<file path="src/rtl/serial_pkg.sv">
// Shared definitions for the serial frame transmitter and receiver blocks:
// frame states, idle line level and frame/parity helpers.
package serial_pkg;

    typedef enum logic [2:0] {
        IDLE   = 3'd0,
        START  = 3'd1,
        DATA   = 3'd2,
        PARITY = 3'd3,
        STOP   = 3'd4
    } tx_state_t;

    localparam logic LINE_IDLE = 1'b1;

    // Clock cycles from accept edge to the return-to-idle edge.
    function automatic int frame_len(input int data_w, input int parity_en, input int clks_per_bit);
        return (2 + data_w + parity_en) * clks_per_bit;
    endfunction

    // Callers zero-extend the data word into the 8-bit argument.
    function automatic logic parity_bit(input logic [7:0] data, input logic odd);
        return (^data) ^ odd;
    endfunction

endpackage

</file>
<file path="src/rtl/serial_tx4_baud_tick_gen.sv">
// Bit-period counter: counts 0..CLKS_PER_BIT-1 while enabled and flags the
// last cycle of each serial bit with bit_tick_o. Shared with the receiver.
module baud_tick_gen #(
    parameter int CLKS_PER_BIT = 4
) (
    input  logic clk1,
    input  logic reset3,
    input  logic clear_i,
    input  logic enable_i,
    output logic bit_tick_o
);
    import serial_pkg::*;

    localparam int CNT_W = (CLKS_PER_BIT > 1) ? $clog2(CLKS_PER_BIT) : 1;
    localparam logic [CNT_W-1:0] LAST_CNT = CNT_W'(CLKS_PER_BIT - 1);

    logic [CNT_W-1:0] cnt_q;
    logic [CNT_W-1:0] cnt_d;

    // Next count: clear wins, otherwise wrap on the last cycle of a bit.
    always_comb begin
        cnt_d = cnt_q;
        if (clear_i) begin
            cnt_d = '0;
        end else if (enable_i) begin
            if (cnt_q == LAST_CNT) begin
                cnt_d = '0;
            end else begin
                cnt_d = cnt_q + CNT_W'(1);
            end
        end else begin
            cnt_d = cnt_q;
        end
    end

    // Counter register.
    always_ff @(posedge clk1 or posedge reset3) begin
        if (reset3) begin
            cnt_q <= '0;
        end else begin
            cnt_q <= cnt_d;
        end
    end

    // With CLKS_PER_BIT=1 the count stays at zero and every enabled cycle ticks.
    assign bit_tick_o = enable_i & ~clear_i & (cnt_q == LAST_CNT);

endmodule

</file>
<file path="src/rtl/serial_tx4.sv">
// Parallel-in, serial-out frame transmitter: start bit, DATA_W data bits LSB
// first, optional parity bit, stop bit; every output is a flop.
module serial_tx4 #(
    parameter int DATA_W       = 4,
    parameter int CLKS_PER_BIT = 4,
    parameter int PARITY_EN    = 1,
    parameter int PARITY_ODD   = 0
) (
    input  logic              clk1,
    input  logic              reset3,
    input  logic [DATA_W-1:0] tx_data,
    input  logic              tx_valid,
    output logic              tx_ready,
    output logic              tx_serial,
    output logic              tx_busy,
    output logic              frame_done
);
    import serial_pkg::*;

    localparam int BCNT_W = $clog2(DATA_W + 1);
    localparam logic [BCNT_W-1:0] LAST_BIT = BCNT_W'(DATA_W - 1);

    tx_state_t         state_q;
    logic [DATA_W-1:0] shift_q;
    logic [DATA_W-1:0] shift_d;
    logic [BCNT_W-1:0] bit_cnt_q;
    logic              parity_q;
    logic [7:0]        data_ext_s;
    logic              accept_s;
    logic              bit_tick_s;

    // Zero-extended copy of the input word for the parity helper.
    always_comb begin
        data_ext_s = 8'd0;
        data_ext_s[DATA_W-1:0] = tx_data;
    end

    // Handshake and shift-right value (the MSB fills with zero).
    always_comb begin
        accept_s = tx_valid & tx_ready;
        shift_d  = shift_q >> 1;
    end

    baud_tick_gen #(
        .CLKS_PER_BIT(CLKS_PER_BIT)
    ) u_baud (
        .clk1      (clk1),
        .reset3    (reset3),
        .clear_i   (accept_s),
        .enable_i  (state_q != IDLE),
        .bit_tick_o(bit_tick_s)
    );

    // Frame FSM; the line level for the next bit is registered on the bit
    // boundary so tx_serial never depends on combinational state decode.
    always_ff @(posedge clk1 or posedge reset3) begin
        if (reset3) begin
            state_q    <= IDLE;
            shift_q    <= '0;
            bit_cnt_q  <= '0;
            parity_q   <= 1'b0;
            tx_serial  <= LINE_IDLE;
            tx_ready   <= 1'b1;
            tx_busy    <= 1'b0;
            frame_done <= 1'b0;
        end else begin
            frame_done <= 1'b0;
            case (state_q)
                IDLE: begin
                    if (accept_s) begin
                        shift_q   <= tx_data;
                        parity_q  <= parity_bit(data_ext_s, 1'(PARITY_ODD));
                        bit_cnt_q <= '0;
                        tx_serial <= 1'b0;
                        tx_ready  <= 1'b0;
                        tx_busy   <= 1'b1;
                        state_q   <= START;
                    end
                end
                START: begin
                    if (bit_tick_s) begin
                        tx_serial <= shift_q[0];
                        state_q   <= DATA;
                    end
                end
                DATA: begin
                    if (bit_tick_s) begin
                        shift_q   <= shift_d;
                        bit_cnt_q <= bit_cnt_q + BCNT_W'(1);
                        if (bit_cnt_q == LAST_BIT) begin
                            if (PARITY_EN != 0) begin
                                tx_serial <= parity_q;
                                state_q   <= PARITY;
                            end else begin
                                tx_serial <= LINE_IDLE;
                                state_q   <= STOP;
                            end
                        end else begin
                            tx_serial <= shift_d[0];
                        end
                    end
                end
                PARITY: begin
                    if (bit_tick_s) begin
                        tx_serial <= LINE_IDLE;
                        state_q   <= STOP;
                    end
                end
                STOP: begin
                    if (bit_tick_s) begin
                        tx_serial  <= LINE_IDLE;
                        tx_ready   <= 1'b1;
                        tx_busy    <= 1'b0;
                        frame_done <= 1'b1;
                        state_q    <= IDLE;
                    end
                end
                default: begin
                    tx_serial <= LINE_IDLE;
                    tx_ready  <= 1'b1;
                    tx_busy   <= 1'b0;
                    state_q   <= IDLE;
                end
            endcase
        end
    end

endmodule

</file>
<file path="config.mk">
export PLATFORM = ihp-sg13g2
export DESIGN_NAME = serial_tx4
export DESIGN_NICKNAME = d
export VERILOG_FILES = /design/src/rtl/serial_pkg.sv /design/src/rtl/serial_tx4_baud_tick_gen.sv /design/src/rtl/serial_tx4.sv
export SDC_FILE = /design/constraint.sdc
export NUM_CORES = 1
export LEC_CHECK = 0
export ABC_AREA = 1
export BUFFER_PORTS_ARGS = -buffer_cell sg13g2_buf_2
export CAP_MARGIN = 20
export CORE_AREA = 20 20 83 86
export CTS_BUF_LIST = sg13g2_buf_4 sg13g2_buf_8 sg13g2_buf_16
export DETAILED_ROUTE_END_ITERATION = 8
export DIE_AREA = 0 0 103 106
export PLACE_DENSITY = 0.68
export SKIP_CTS_REPAIR_TIMING = 1
export SLEW_MARGIN = 30
export SYNTH_ARGS = -nofsm -noshare
export SYNTH_HDL_FRONTEND = slang
export SYNTH_SLANG_ARGS = --single-unit
</file>
<file path="constraint.sdc">
create_clock -name clk1 -period 1.3 [get_ports clk1]
set_clock_uncertainty 0.2 [all_clocks]
set_input_delay 0.065 -clock clk1 [delete_from_list [all_inputs] [get_ports clk1]]
set_output_delay 0.065 -clock clk1 [all_outputs]
set_load 0.03 [all_outputs]
</file>
==> qor.csv, run 1 <==
metric,value,unit
count of pins over their slew limit,0,
Required @ worst endpoint,1170,ps
final instance area,1930,um^2
Longest Clk Path Bufs,2,
top cell type's share of synthesized area,0.529,
worst stage delay on the critical path,230,ps
PortBufs,10,
Unique masters post-synth,17,
Cell Pwr Density,1050,nW/um^2
# rows,16,
"IR drop worst, VDD",14.5,mV
Area after DPL,1710,um^2
Worst Setup End Kind,flop,
reg2reg end,state_q[2],
final core utilization,0.511,
Bufs and invs on worst path,1,
DR iter-0 viols,49,
Worst Reg-to-Reg Cells,7,
"count leader, synth",nand2_1,
setup TNS,0,ps
post-synthesis compound-gate area fraction,0.0830,
Mapped Avg Cell Area,15.0,um^2
number of global-route vias before repair,756,
arrival time worst endpoint,1050,ps
GRT Residual Overflow,0,
fin crit share,0.909,
Sink Count,17,
depth of the CTS H-tree,2,
Hold Path Origin,tx_valid,
Via density,5.43,
"Seq/Total Area, Yosys",0.529,
hold endpoint,bit_cnt_q[0],
routed via count,755,
Main synth FF type,dfrbpq_1,
CP startpoint kind,flop,
post-DP HPWL,1950,um
chip width,103,um
Starting Density,0.417,
num tapcells,0,
Pre-antenna DRT Iters,3,
DR DRC count,0,
Max Cap Violations,0,
crit path max fanout,7,
Crit Path Class,reg -> reg,
Yosys top cell by area,dfrbpq_1,
filler cell count,236,
Core Footprint,3770,um^2
fin crit period,1180,ps
portion of netlist area occupied by mux cells,0,
antenna diode count,0,
XOR/XNOR Fraction of Synth Area,0.0277,
yosys warns,1,
largest family of logic cells by synthesized area,simple AND/OR/NAND/NOR gates,
Hold Path Depth,6,
top post-synthesis cells by area,"dfrbpq_1 (53%), nand2_1 (10%), nand3_1 (6.3%)",
Critical-path top delay cell,dfrbpq_1,
number of nets still failing antenna checks after routing,0,
Die Area,10900,um^2
Root Buffer,buf_4,
run status,finished clean,
gr usage total,0.0361,
Pleak,123,nW
Syn Std Cell Area,1570,um^2
Peak Freq,847,MHz
Post-Place Cells,122,
largest net degree at the start of global routing,9,
Synth Net Count,112,
initial antenna violation count,0,
Post-Layout Cell Count,139,
CP top delay family,simple AND/OR/NAND/NOR gates,
Hold Worst Slack,46.6,ps
pins over their fanout limit,0,
share of cells above drive strength 1,0.165,
Placer Congestion,0.501,
Worst-path clk slew,40,ps
#FFs+latches synth,17,
Hold Fails Final Rpt,0,
IO Pins,11,
simple logic cell fraction of the synthesized area,0.317,
RR Startpoint,state_q[2],
final wirelength,2610,um
worst hold path class,in -> reg,
CP cell instances,nor2_2 -> nand3_1 -> nand3_1 -> buf_4 -> nand2_2 -> nand2_1 -> nand2_1,
final setup vio count,0,
synthesis-to-layout area growth,22.6,%
final net count,145,
first-pass GRT wire length,4280,um
worst-skew pair later-pin latency,180,ps
Die Y,106,um
Num CTS Buffers,5,
R2R Setup Slk,120,ps
WL per Instance,18.8,um
CTS tree,built,
Post-Synthesis Cells,105,
"top cells by count, synth","nand2_1 (22), dfrbpq_1 (17), nand3_1 (11), nor2_1 (11)",
Slew @ Worst Pin,212,ps
Slew headroom,0.916,
-- logic make-up (layout without fill, tap and decap cells) --
kind of cell,Yosys count,after routing
compound gates,14,14
xor+xnor,3,3
buf+inv,11,45
flops,17,17
simple gates,60,60
-- layout make-up --
type | instances | area [um^2] | area share
clock buffers | 5 | 72.6 | 0.0376
clock inverters | 3 | 16.3 | 0.00847
inverters | 10 | 58.1 | 0.0301
multi-input cells | 77 | 673 | 0.349
flip-flops and latches | 17 | 833 | 0.432
repair buffers | 27 | 276 | 0.143
-- metrics by stage --
| stage | power [W] | setup slack (ps) |
|---|---|---|
| final | 0.00203 | 119 |
| after global routing | 0.00216 | -16.2 |
| after CTS | 0.00199 | 80.7 |
| after detailed placement | 0.00171 | 114 |
| after global placement | 0.00170 | 116 |
| after floorplan | 0.00154 | 221 |
-- worst max-delay path by stage --
| stage | to | start | depth (start not counted) | slack (ps) |
|---|---|---|---|---|
| after global routing | state_q[2] | u_baud.cnt_q[0] | 8 | -20 |
| after floorplan | state_q[2] | state_q[0] | 6 | 220 |
| after CTS | state_q[2] | state_q[2] | 7 | 80 |
| after detailed placement | state_q[2] | state_q[2] | 7 | 110 |
| after global placement | shift_q[2] | tx_ready | 7 | 120 |
| final | state_q[2] | state_q[2] | 7 | 120 |
-- metal layers --
layer	wire (um)	vias up	track usage	share of wire
Metal4	32	0	0	0.012
Metal3	1020	6	0.0543	0.39
Metal5	0	-	0	0
Metal1	-	423	-	-
Metal2	1550	326	0.0966	0.60
-- worst min-delay path, stage by stage --
cell and delay, ps:
buf_2 60, inv_2 30, nor2_2 60, nor2_1 80
a21oi_1 80, a21oi_1 30
-- where the power goes --
group / switching (W) / total (W) / internal (W)
clock: 0.000125 / 0.000273 / 0.000148
sequential: 0.0000927 / 0.00110 / 0.00101
combinational: 0.000373 / 0.000649 / 0.000276
total: 0.000591 / 0.00203 / 0.00144
-- placed cells by master, fill, tap and decap left out --
cell / synthesis / final
xnor2_1: 3 / 3
nand2_2: 2 / 2
nand2_1: 22 / 22
buf_4: 0 / 6
o21ai_1: 5 / 5
nor2_1: 11 / 11
dfrbpq_1: 17 / 17
inv_2: 2 / 2
buf_2: 1 / 10
nor2_2: 2 / 2
nor2b_1: 6 / 6
a21o_1: 1 / 1
nor3_2: 1 / 1
a21oi_1: 8 / 8
dlygate4sd3_1: 0 / 6
nand3_1: 11 / 11
nand2b_1: 2 / 2
inv_1: 8 / 11
nor3_1: 3 / 3
buf_1: 0 / 10
-- registers in the layout, summed over array words and instances, names as in the netlist --
register      count
u_baud.cnt_q      2
bit_cnt_q         3
parity_q          1
tx_busy           1
shift_q           4
tx_serial         1
state_q           3
frame_done        1
tx_ready          1
Power figures use the tool's default switching activity.
==> run 2, diff against run 1 <==
- ABC_CLOCK_PERIOD_IN_PS: not set -> 1300
- PLACE_DENSITY: 0.68 -> 0.64
==> qor.csv, run 2 (synthesized netlist as in run 1, its figures left out) <==
metric,value,unit,change
run status,finished clean,,
Worst Reg-to-Reg Cells,7,,unchanged
share of cells above drive strength 1,0.199,,+0.0331
Worst path most repeated cell,nand2_1,,
Longest Clk Path Bufs,2,,unchanged
Worst setup endpoint,state_q[1],,
PortBufs,10,,unchanged
synthesis-to-layout area growth,21.8,%,
# rows,16,,unchanged
"most common cell after layout, fill and taps aside",nand2_1,,
fin crit period,1210,ps,+33.1 ps
arrival time worst endpoint,1080,ps,+30 ps
depth of the CTS H-tree,2,,unchanged
initial antenna violation count,0,,unchanged
Area after DPL,1700,um^2,-0.64%
first-pass GRT wire length,4320,um,+0.84%
Largest register FFs,4,,unchanged
Pre-antenna DRT Iters,4,,+1
DR DRC count,0,,unchanged
top flop regs,"shift_q (4), bit_cnt_q (3), state_q (3)",,
Via density,5.59,,+2.9%
WL per Instance,19.2,um,+2.3%
RSZ-0062 raised after global routing,no,,
Max Cap Violations,0,,unchanged
Hold Worst Slack,35.4,ps,-11.2 ps
final instance area,1920,um^2,-0.66%
Slew headroom,0.909,,-0.00670
antenna diode count,0,,unchanged
final wirelength,2610,um,about the same
RR Startpoint,state_q[0],,
num tapcells,0,,unchanged
area occupied by multi-input gates,677,um^2,+0.54%
Starting Density,0.417,,unchanged
Cell Pwr Density,1050,nW/um^2,+0.32%
worst hold path class,in -> reg,,
Peak Freq,824,MHz,-2.7%
pins over their fanout limit,0,,unchanged
crit path launch,state_q[0],,
fin crit share,0.934,,+0.0254
count of pins over their slew limit,0,,unchanged
setup ws final,85.8,ps,-33.1 ps
reg2reg end,state_q[1],,
Reg area,835,um^2,+0.22%
Root Buffer,buf_4,,
Worst Setup End Kind,flop,,
GRT Residual Overflow,0,,unchanged
Sink Count,17,,unchanged
final net count,142,,-2.1%
most frequent cells in the layout,"nand2_1 (21), dfrbpq_1 (16), buf_2 (12)",,
CTS tree,built,,
"IR drop worst, VDD",7.26,mV,-50%
routed via count,760,,+0.66%
worst-skew pair later-pin latency,190,ps,about the same
Final Power,0.00202,W,-0.34%
largest net degree at the start of global routing,9,,unchanged
Required @ worst endpoint,1170,ps,about the same
CP cell instances,nor2_2 -> nand2_2 -> nand2_1 -> nand3_1 -> nand2_2 -> nand2_1 -> nand2_1,,
Core Footprint,3770,um^2,unchanged
R2R Setup Slk,90,ps,-30 ps
filler cell count,238,,+0.85%
Crit Path Class,reg -> reg,,
IO Pins,11,,unchanged
Placer Congestion,0.493,,-1.6%
post-DP HPWL,1910,um,-1.9%
Critical-path top delay cell,dfrbpq_1,,
CP startpoint kind,flop,,
gr usage total,0.0370,,+0.000867
Hold Fails Final Rpt,0,,unchanged
DR iter-0 viols,47,,-4.1%
worst stage delay on the critical path,240,ps,about the same
Setup WS pre-CTS,76.7,ps,-37.3 ps
Pleak,123,nW,about the same
setup TNS,0,ps,unchanged
Die Y,106,um,unchanged
number of nets still failing antenna checks after routing,0,,unchanged
final setup vio count,0,,unchanged
Slew @ Worst Pin,228,ps,+16.8 ps
Die Area,10900,um^2,unchanged
chip width,103,um,unchanged
Worst-path clk slew,40,ps,about the same
number of global-route vias before repair,771,,+2.0%
Num CTS Buffers,5,,unchanged
crit path max fanout,6,,-1
Largest Register,shift_q,,
==> run 2: changes by cell type in the layout (fill, tap and decap cells not counted) <==
cell	change
buf_2	+2
buf_1	-5
dfrbpq_2	+1
nand2_1	-1
nand2_2	+1
dfrbpq_1	-1
==> run 2: per-layer routing <==
layer,GRT usage,share of wire,routed length (um),up-vias
Metal1,-,-,-,412
Metal2,0.0970,0.54,1420,335
Metal3,0.0569,0.44,1140,13
Metal4,0,0.019,49,0
Metal5,0,0,0,-
==> run 2: how the worst min path moves through the flow <==
stage                     from          to  slack [ps]  depth (start not counted)
global placement    tx_data[3]  shift_q[3]          60                          3
finish                tx_valid  frame_done          40                          6
detailed placement  tx_data[3]  shift_q[3]          60                          3
CTS                 tx_data[3]  shift_q[3]        -140                          3
global route          tx_valid  frame_done          70                          6
floorplan           tx_data[3]  shift_q[3]         -40                          2
==> run 2: per-stage QoR <==
stage | std cells | util
2_1_floorplan | 105 | -
3_3_place_gp | 120 | 0.451
3_5_place_dp | 120 | 0.451
4_1_cts | 128 | 0.475
5_1_grt | 136 | 0.508
6_report | 136 | 0.508
==> run 2: final cells by class <==
cell class / count / share of cell area
Multi-Input combinational cell: 77 / 0.353
Inverter: 10 / 0.0303
Timing Repair Buffer: 24 / 0.134
Clock buffer: 5 / 0.0379
Clock inverter: 3 / 0.00852
Sequential cell: 17 / 0.436
==> run 2: where the power goes <==
group / internal [W] / switching [W] / total (W)
logic: 0.000265 / 0.000365 / 0.000630
registers: 0.00101 / 0.0000987 / 0.00111
clock network: 0.000148 / 0.000130 / 0.000278
==> run 2: worst max-delay path, delay by kind of cell, from the launching register on <==
| family | cells | cell delay, ps |
|---|---|---|
| flip-flops | 1 | 240 |
| AND/OR/NAND/NOR | 7 | 660 |
==> run 3, diff against run 2 <==
- CORE_AREA: 20 20 83 86 -> 18 18 81 84
- DIE_AREA: 0 0 103 106 -> 0 0 99 102
==> qor.csv, run 3 (synthesized netlist as in run 1, its figures left out) <==
metric,value,unit,change
post-DP HPWL,1940,um,+1.7%
RSZ-0062 raised after global routing,yes,,
DR iter-0 viols,37,,-21%
WL per Instance,20.1,um,+4.7%
Root Buffer,buf_4,,
routed via count,741,,-2.5%
most frequent cells in the layout,"nand2_1 (22), dfrbpq_1 (17), nand3_1 (11), inv_1 (11)",,
Hold Path Depth,6,,unchanged
setup TNS,0,ps,unchanged
"IR drop worst, VDD",9.15,mV,+26%
final wirelength,2730,um,+4.7%
Setup WS pre-CTS,88.6,ps,+11.9 ps
Largest register FFs,4,,unchanged
Worst-path clk slew,40,ps,about the same
PortBufs,10,,unchanged
fin crit period,1220,ps,+1.12 ps
Worst Reg-to-Reg Cells,8,,+1
number of global-route vias before repair,740,,-4.0%
Final Power,0.00203,W,+0.71%
Via density,5.45,,-2.5%
share of cells above drive strength 1,0.184,,-0.0147
Required @ worst endpoint,1170,ps,about the same
initial antenna violation count,0,,unchanged
IO Pins,11,,unchanged
arrival time worst endpoint,1080,ps,about the same
setup ws final,84.7,ps,-1.12 ps
fin crit share,0.935,,about the same
crit path max fanout,7,,+1
Die Area,10100,um^2,-7.5%
Num CTS Buffers,5,,unchanged
depth of the CTS H-tree,2,,unchanged
Slew headroom,0.909,,about the same
largest net degree at the start of global routing,9,,unchanged
Max Cap Violations,0,,unchanged
Crit Path Class,reg -> reg,,
reg2reg end,state_q[1],,
first-pass GRT wire length,4290,um,-0.67%
final net count,142,,unchanged
GRT Residual Overflow,0,,unchanged
antenna diode count,0,,unchanged
Hold Fails Final Rpt,0,,unchanged
# rows,17,,+1
Pleak,140,nW,+14%
final setup vio count,0,,unchanged
Longest Clk Path Bufs,2,,unchanged
hold endpoint,bit_cnt_q[0],,
Hold Path Origin,tx_valid,,
Area after DPL,1700,um^2,-0.21%
Peak Freq,823,MHz,about the same
CTS tree,built,,
Sink Count,17,,unchanged
Placer Congestion,0.471,,-4.5%
run status,finished clean,,
synthesis-to-layout area growth,21.9,%,about the same
pins over their fanout limit,0,,unchanged
Starting Density,0.392,,-0.0245
worst-skew pair later-pin latency,180,ps,about the same
Cell Pwr Density,1060,nW/um^2,+0.62%
number of nets still failing antenna checks after routing,0,,unchanged
num tapcells,0,,unchanged
Core Footprint,4010,um^2,+6.2%
DR DRC count,0,,unchanged
Worst Setup End Kind,flop,,
chip width,99,um,-3.9%
Slew @ Worst Pin,227,ps,-1.30 ps
R2R Setup Slk,80,ps,about the same
top flop regs,"shift_q (4), bit_cnt_q (3), state_q (3)",,
RR Startpoint,state_q[2],,
Largest Register,shift_q,,
"most common cell after layout, fill and taps aside",nand2_1,,
CP startpoint kind,flop,,
worst hold path class,in -> reg,,
Pre-antenna DRT Iters,4,,unchanged
Die Y,102,um,-3.8%
final instance area,1920,um^2,about the same
count of pins over their slew limit,0,,unchanged
gr usage total,0.0402,,+0.00316
-- run 3: area by class of cell --
cell class / instances / area, um^2
Clock buffer: 5 / 72.6
Fill cell: 243 / 2090
Timing Repair Buffer: 24 / 261
Sequential cell: 17 / 833
Clock inverter: 3 / 16.3
Inverter: 10 / 58.1
Multi-Input combinational cell: 77 / 677
-- run 3: how the worst max path moves through the flow --
| stage | from | endpoint | slack, ps | cells after the start |
|---|---|---|---|---|
| floorplan | state_q[0] | state_q[2] | 220 | 6 |
| global placement | state_q[0] | state_q[2] | 110 | 7 |
| detailed placement | state_q[2] | state_q[1] | 90 | 7 |
| CTS | state_q[2] | state_q[1] | 40 | 7 |
| global route | state_q[2] | state_q[1] | -40 | 8 |
| finish | state_q[2] | state_q[1] | 80 | 8 |
-- run 3: critical path: stages (launching register included) --
cell and delay, ps:
dfrbpq_1 240, nor2_2 100, nand2_1 110, nand2_1 100
nand3_1 100, buf_4 110, nand2_2 30, nand2_1 50
nand2_1 40
-- run 3: report_power, final --
group / internal, W / switching [W] / total, W
sequential: 0.00101 / 0.0000929 / 0.00111
clock: 0.000148 / 0.000122 / 0.000270
combinational: 0.000274 / 0.000386 / 0.000659
total: 0.00143 / 0.000601 / 0.00203
-- run 3: through the flow --
step,cells,hold slack [ps],utilization
finish,136,56.0,0.478
detailed placement,120,54.8,0.424
global placement,120,51.7,0.424
floorplan,105,-35.6,-
CTS,128,-139,0.446
global route,136,97.3,0.478
-- run 3: per-layer routing --
metal	wire length (um)	GRT usage	up-vias
Metal4	42	0	0
Metal1	-	-	411
Metal5	0	0	-
Metal2	1570	0.0969	322
Metal3	1120	0.0665	8
